===== src/rtl/alu_result_stage.sv =====
// Registered ALU result stage: flag derivation, 2-entry skid buffer, transfer counter.
// Optional even-parity output when ALU_STAGE_PARITY_EN is defined.
//
// state | meaning
// EMPTY | no result held, out_valid=0
// ONE   | head register holds a result
// TWO   | head and skid registers full, in_ready=0
module alu_result_stage #(
  parameter int WIDTH = 32,
  parameter int CNT_W = 16
) (
  input  logic             clk,
  input  logic             rst_n,
  input  logic [WIDTH-1:0] busALU,
  input  logic [2:0]       alu_op,
  input  logic             alu_carry,
  input  logic             alu_ovf,
  input  logic             in_valid,
  output logic             in_ready,
  output logic [WIDTH-1:0] busOUT,
  output logic [3:0]       flags,
  output logic             out_valid,
  input  logic             out_ready,
  output logic [CNT_W-1:0] xfer_count
`ifdef ALU_STAGE_PARITY_EN
  , output logic           parity
`endif
);

  typedef enum logic [1:0] {
    EMPTY = 2'd0,
    ONE   = 2'd1,
    TWO   = 2'd2
  } occState_t;

  occState_t        state;
  logic [WIDTH-1:0] skidData;
  logic [3:0]       skidFlags;
  logic             isArith;
  logic [3:0]       newFlags;
  logic             accept;
  logic             deliver;

  assign isArith  = (alu_op == 3'b000) || (alu_op == 3'b001) || (alu_op == 3'b101);
  assign newFlags = {busALU[WIDTH-1], (busALU == '0), isArith & alu_carry, isArith & alu_ovf};
  assign accept   = in_valid && in_ready;
  assign deliver  = out_valid && out_ready;

`ifdef ALU_STAGE_PARITY_EN
  logic skidPar;
  logic newPar;
  assign newPar = ^busALU;
`endif

  always_ff @(posedge clk or negedge rst_n) begin
    if (!rst_n) begin
      state      <= EMPTY;
      in_ready   <= 1'b1;
      out_valid  <= 1'b0;
      busOUT     <= '0;
      flags      <= '0;
      skidData   <= '0;
      skidFlags  <= '0;
      xfer_count <= '0;
`ifdef ALU_STAGE_PARITY_EN
      parity     <= 1'b0;
      skidPar    <= 1'b0;
`endif
    end else begin
      if (accept) xfer_count <= xfer_count + CNT_W'(1);
      case (state)
        EMPTY: begin
          if (accept) begin
            busOUT    <= busALU;
            flags     <= newFlags;
`ifdef ALU_STAGE_PARITY_EN
            parity    <= newPar;
`endif
            out_valid <= 1'b1;
            state     <= ONE;
          end
        end
        ONE: begin
          if (accept && deliver) begin
            busOUT <= busALU;
            flags  <= newFlags;
`ifdef ALU_STAGE_PARITY_EN
            parity <= newPar;
`endif
          end else if (accept) begin
            // Head is stalled, so the new result parks in the skid register.
            skidData  <= busALU;
            skidFlags <= newFlags;
`ifdef ALU_STAGE_PARITY_EN
            skidPar   <= newPar;
`endif
            in_ready  <= 1'b0;
            state     <= TWO;
          end else if (deliver) begin
            out_valid <= 1'b0;
            state     <= EMPTY;
          end
        end
        TWO: begin
          if (deliver) begin
            busOUT   <= skidData;
            flags    <= skidFlags;
`ifdef ALU_STAGE_PARITY_EN
            parity   <= skidPar;
`endif
            in_ready <= 1'b1;
            state    <= ONE;
          end
        end
        default: begin
          state     <= EMPTY;
          in_ready  <= 1'b1;
          out_valid <= 1'b0;
        end
      endcase
    end
  end

endmodule


===== config.mk =====
export PLATFORM = asap7
export DESIGN_NAME = alu_result_stage
export DESIGN_NICKNAME = d
export VERILOG_FILES = /design/src/rtl/alu_result_stage.sv
export SDC_FILE = /design/constraint.sdc
export NUM_CORES = 1
export LEC_CHECK = 0
export ABC_AREA = 1
export BUFFER_PORTS_ARGS = -buffer_cell BUFx4_ASAP7_75t_R
export CORE_MARGIN = 1.2
export CORE_UTILIZATION = 57
export CORNER = TC
export CTS_CLUSTER_DIAMETER = 5
export CTS_CLUSTER_SIZE = 20
export DETAILED_ROUTE_END_ITERATION = 10
export GPL_ROUTABILITY_DRIVEN = 0
export PLACE_DENSITY = 0.91
export SLEW_MARGIN = 25
export SYNTH_ARGS = -nofsm -noshare
export SYNTH_HDL_FRONTEND = slang
export SYNTH_SLANG_ARGS = --single-unit

===== constraint.sdc =====
# times in ps, capacitances in fF
create_clock -name clk -period 270 [get_ports clk]
set_input_delay 54 -clock clk [delete_from_list [all_inputs] [get_ports clk]]
set_output_delay 54 -clock clk [all_outputs]
set_load 1 [all_outputs]

Word level (Yosys, flattened, before mapping)
Cells that the tools add are included.

Add/subtract/negate cells: 1. Eq/ne operators: 12. Mux-type cells: 23. Bitwise gates (word level): 5. Reduce and logical (&&, ||, !) cells: 14.

Operators with widths (number): 2-to-1 mux 32 bit (3); case mux 32 bit (3 select lines) (1); logical NOT 32 bit (1); adder 16 x 1 -> 16 bit, second input constant (1); != test 2 bit, second input constant (7); 2-to-1 mux 4 bit (3); case mux 4 bit (3 select lines) (1); AND reduction 4 bit (3); 2-to-1 mux 2 bit (5); 2-to-1 mux 1 bit (7); case mux 1 bit (3 select lines) (2); case mux 2 bit (3 select lines) (1); AND reduction 5 bit (1); equality test 3 x 1 -> 1 bit, second input constant (1); equality test 3 bit, second input constant (1); logical AND 1 bit (3); logical NOT 3 bit (1); != test 3 bit, second input constant (1); inverter 1 bit (3); AND reduction 3 bit (1); nonzero test 3 bit (1); bitwise AND 1 bit (2); equality test 2 x 1 -> 1 bit, second input constant (1); equality test 2 bit, second input constant (1); 2 further kinds (3).

Flip-flop bits (word level): 92. Input port bits: 41. Output and inout port bits: 54. Word-level logic and storage cells: 63.

Logic depth before layout (Yosys ltp)
Depth after elaboration: 6. Gate-level depth with buffers: 8. Depth with buffers taken out: 7.

Worst setup path before layout
No wires, ideal clock.

Path type: register to register. From: register state[1]. To: register busOUT[0]. Library setup time: 18.8 ps. Arrival time: 240.1 ps. Data required time: 251.2 ps. Setup slack: 11.1 ps. Stages on the path, launching flop included: 9. Path buffers: 2. Period minus slack after synthesis: 258.9 ps. Path through: DFFASRHQNx1 INVx3 NAND2x1 INVx1 BUFx3 BUFx3 AO21x1 NAND2x1 OA21x2.

Longest elaborated chain between the ends: 3. Elaborated cells on any way between the ends: 9. Those cells by class: eq/ne: 5; mux: 1; reduce/logical: 3.

Ends and longest elaborated chain: start: declaration (RTL line 36) `occState_t state;`; start signal: assignment (RTL line 57) `state <= EMPTY;`; start signal: assignment (RTL line 80) `state <= ONE;`; start signal: assignment (RTL line 98) `state <= TWO;`; equality test 2 x 1 -> 1 bit, or another cell as far along (RTL line 71) `case (state)`; != test 2 bit (no source line) / nonzero test 3 bit (equally long branches); AND reduction 4 bit (no source line); end signal: assignment (RTL line 74) `busOUT <= busALU;`; end signal: assignment (RTL line 85) `busOUT <= busALU;`; end signal: assignment (RTL line 106) `busOUT <= skidData;`; end: declaration (RTL line 20) `output logic [WIDTH-1:0] busOUT,`.

Parallel ways exist; a longest one is shown, timed or not. A chain may end at the register's enable or synchronous reset.

Worst setup path after layout
From: register state[1]. To: register busOUT[10].

The elaborated chain is that of the path after synthesis.

==> results.sh <==
export IMPL_status="completed"
export IMPL_routed_wl_m3_um=676
export IMPL_rr_worst_depth=8
export IMPL_power_frac_comb_pct=38.7
export IMPL_synth_xor_area_share_pct=2.30
export IMPL_n_antenna_cell=0
export IMPL_post_route_period_util_pct=98.7
export IMPL_intPower_uw=857
export IMPL_place_inst=757
export IMPL_synth_avg_cell_area_um2=0.139
export IMPL_drtIter0Drc=88
export IMPL_rows=40
export IMPL_slew_headroom_pct=73.8
export IMPL_fin_worst_skew_ps=4.73
export IMPL_ys_flop_type="DFFASRHQNx1"
export IMPL_cts_made_buffers=9
export IMPL_ios=95
export IMPL_maxSlewViolCount=0
export IMPL_clk_path_buf_depth=2
export IMPL_critPathBufInv=4
export IMPL_die_h_um=13.5
export IMPL_power_switching_share_pct=28.6
export IMPL_routed_wl_um=1350
export IMPL_start_kind="flop"
export IMPL_core_area_um2=119
export IMPL_leakage_nw=74.3
export IMPL_finalHoldViolCount=0
export IMPL_finalPower_mw=1.20
export IMPL_drc=0
export IMPL_synth_top_area_share_pct=48.9
export IMPL_clkLatencyLatePin_ps=64
export IMPL_synth_comb_area_leader="simple AND/OR/NAND/NOR gates"
export IMPL_cp_num_cells=8
export IMPL_synth_cell_types=24
export IMPL_synthAdderAreaFrac_pct=0
export IMPL_tritoncts="done"
export IMPL_yosysTopAreaCell="DFFASRHQNx1"
export IMPL_syn_area_um2=69.8
export IMPL_cp_max_fo=8
export IMPL_power_frac_seq_pct=39.6
export IMPL_tightest_slew_ps=83.8
export IMPL_cpLargestDelayFamily="buffers and inverters"
export IMPL_synth_area_leaders="DFFASRHQNx1, NOR2x1, AO21x1"
export IMPL_synth_compound_area_share_pct=17.0
export IMPL_wl_m4_um=140
export IMPL_start_util_pct=58.6
export IMPL_synthArstFlopShare_pct=100
export IMPL_syn_to_final_growth_pct=27.5
export IMPL_ir_worst_vdd_mv=6.76
export IMPL_grt_busiest_layer="M2"
export IMPL_use_m2_pct=19.3
export IMPL_final_instance_count_excl_fill=787
export IMPL_dp_hpwl_um=988
export IMPL_whs_ps=7.20
export IMPL_h_tree_depth=3
export IMPL_die_width_um=13.5
export IMPL_ant_nets=0
export IMPL_timing_fmax_mhz=3750
export IMPL_cts_root_buf="BUFx4"
export IMPL_dieArea_um2=181
export IMPL_wl_per_cell_um=1.71
export IMPL_grt_pass1_wl_um=2090
export IMPL_crit_type="reg -> reg"
export IMPL_cts_clk_slew_worst_paths_ps=26
export IMPL_grt_ovfl_total=0
export IMPL_power_share_clock_pct=21.7
export IMPL_cellPowerDensity_mw_per_mm2=13500
export IMPL_synth_seq_area_share_pct=48.9
export IMPL_drv_cap=0
export IMPL_synth_seq_cells=90
export IMPL_synthTopCellsByCount="NOR2x1, DFFASRHQNx1, AO21x1"
export IMPL_path_common_cell="BUFx3"
export IMPL_cts_sinks=90
export IMPL_synthSimpleGateAreaFrac_pct=24.2
export IMPL_synth_most_common_cell="NOR2x1"
export IMPL_cp_data_arrival_time_ps=314
export IMPL_path_cells="INVx3 -> BUFx3 -> OR3x1 -> OAI21x1 -> BUFx6f -> BUFx3 -> NAND2x1 -> OA21x2"
export IMPL_grt_use_m4_pct=2.24
export IMPL_cp_required_ps=317
export IMPL_grt_max_degree=49
export IMPL_ys_warn_count=1
export IMPL_synthCells=501
export IMPL_grt_usage_pct=8.81
export IMPL_drtPass1Iterations=6
export IMPL_slowest_stage="DFFASRHQNx1"
export IMPL_drive_above_1_share_pct=30.0
export IMPL_gr_usage_m3_pct=17.8
export IMPL_port_buffers=94
export IMPL_routedLengthm2_um=462
export IMPL_end_kind="flop"
export IMPL_cp_slowest_stage_delay_ps=77
export IMPL_num_vias=4872
export IMPL_post_route_min_period_ps=266
export IMPL_p_switching_uw=343
export IMPL_viasPerCell=6.19
export IMPL_setup_violations_final=0
export IMPL_grt_pass1_vias=4607
export IMPL_hold_class="in -> async"
export IMPL_final_nets=743
==> layout make-up <==
class                           count  area [µm²]
Fill cell                         594        30.1
Timing Repair Buffer              125        13.1
Clock buffer                       16        2.00
Tie cell                           90        3.94
Tap cell                           80        2.33
Sequential cell                    90        34.1
Inverter                           67        3.05
Multi-Input combinational cell    319        30.4
==> registers in the layout, summed over array words and instances (netlist names) <==
signal	cells
flags	3
out_valid	1
in_ready	1
skidFlags	3
xfer_count	16
skidData	32
busOUT	32
state	2
==> logic make-up after synthesis <==
kind of cell,after synthesis
other cells,1
buf+inv,91
simple gates,185
xor+xnor,10
compound gates,124
flops,90
==> per-stage QoR <==
| stage | util, % | instance area [µm²] | TNS, ps | setup WS (ps) |
|---|---|---|---|---|
| after global placement | 71.8 | 85.4 | 0 | 9.62 |
| after floorplan | - | 73.6 | 0 | 11.1 |
| after CTS | 73.5 | 87.5 | 0 | 2.32 |
| final | 74.7 | 88.9 | 0 | 3.54 |
| after global routing | 74.7 | 88.9 | -40.4 | -4.87 |
| after detailed placement | 71.8 | 85.4 | 0 | 2.65 |
==> cell usage in the layout (no fill, tap or decap), types with 2 or more instances in the layout <==
master	Yosys	routed
BUFx8	0	3
NOR3x1	3	3
BUFx3	12	17
INVx2	0	2
NAND3x1	5	5
BUFx2	8	4
BUFx6f	4	9
BUFx4	0	103
AND2x2	10	10
BUFx10	0	4
OAI21x1	5	5
DFFASRHQNx1	90	90
AOI21x1	7	7
TIEHIx1	1	90
NAND2x2	1	2
OR3x1	2	2
OA21x2	42	42
XOR2x2	10	10
NAND2x1	62	61
INVx1	64	62
AO21x1	69	69
NOR2x1	93	93
AND3x1	6	6
INVx3	3	3
==> what timing repair did <==
action                                 CTS  global route
hold buffers                             1             0
gates cloned                             0             5
pin swaps                                0             3
gates resized for setup                  1            10
endpoints found under the hold margin   23             0
setup endpoints to repair                5            30
setup buffers                            0             8
==> power by group through the flow <==
stage | Combinational, mW | Clock (mW) | Sequential, mW
after floorplan | 0.259 | 0 | 0.485
after global placement | 0.434 | 0 | 0.489
after detailed placement | 0.441 | 0 | 0.490
after CTS | 0.443 | 0.262 | 0.478
after global routing | 0.490 | 0.273 | 0.479
final | 0.464 | 0.260 | 0.476
==> routing by layer <==
layer / up-vias / share of wire (%)
M2: 2609 / 34
M4: 67 / 10
M6: 0 / 0
M3: 327 / 50
M1: 1869 / -
M5: 0 / 4.9
M7: - / 0
==> worst paths after layout <==
| check | start | endpoint | slack (ps) |
|---|---|---|---|
| worst max-delay path | state[1] | busOUT[10] | 4 |
| worst min-delay path | rst_n | busOUT[20] | 7 |
| min in group clk | busALU[12] | skidData[12] | 17 |
| max in group asynchronous | rst_n | skidData[6] | 171 |
| worst min register to register | xfer_count[10] | xfer_count[10] | 65 |
| worst max register to register | state[1] | busOUT[10] | 4 |
Note: power is estimated with default switching activity, not from simulation.
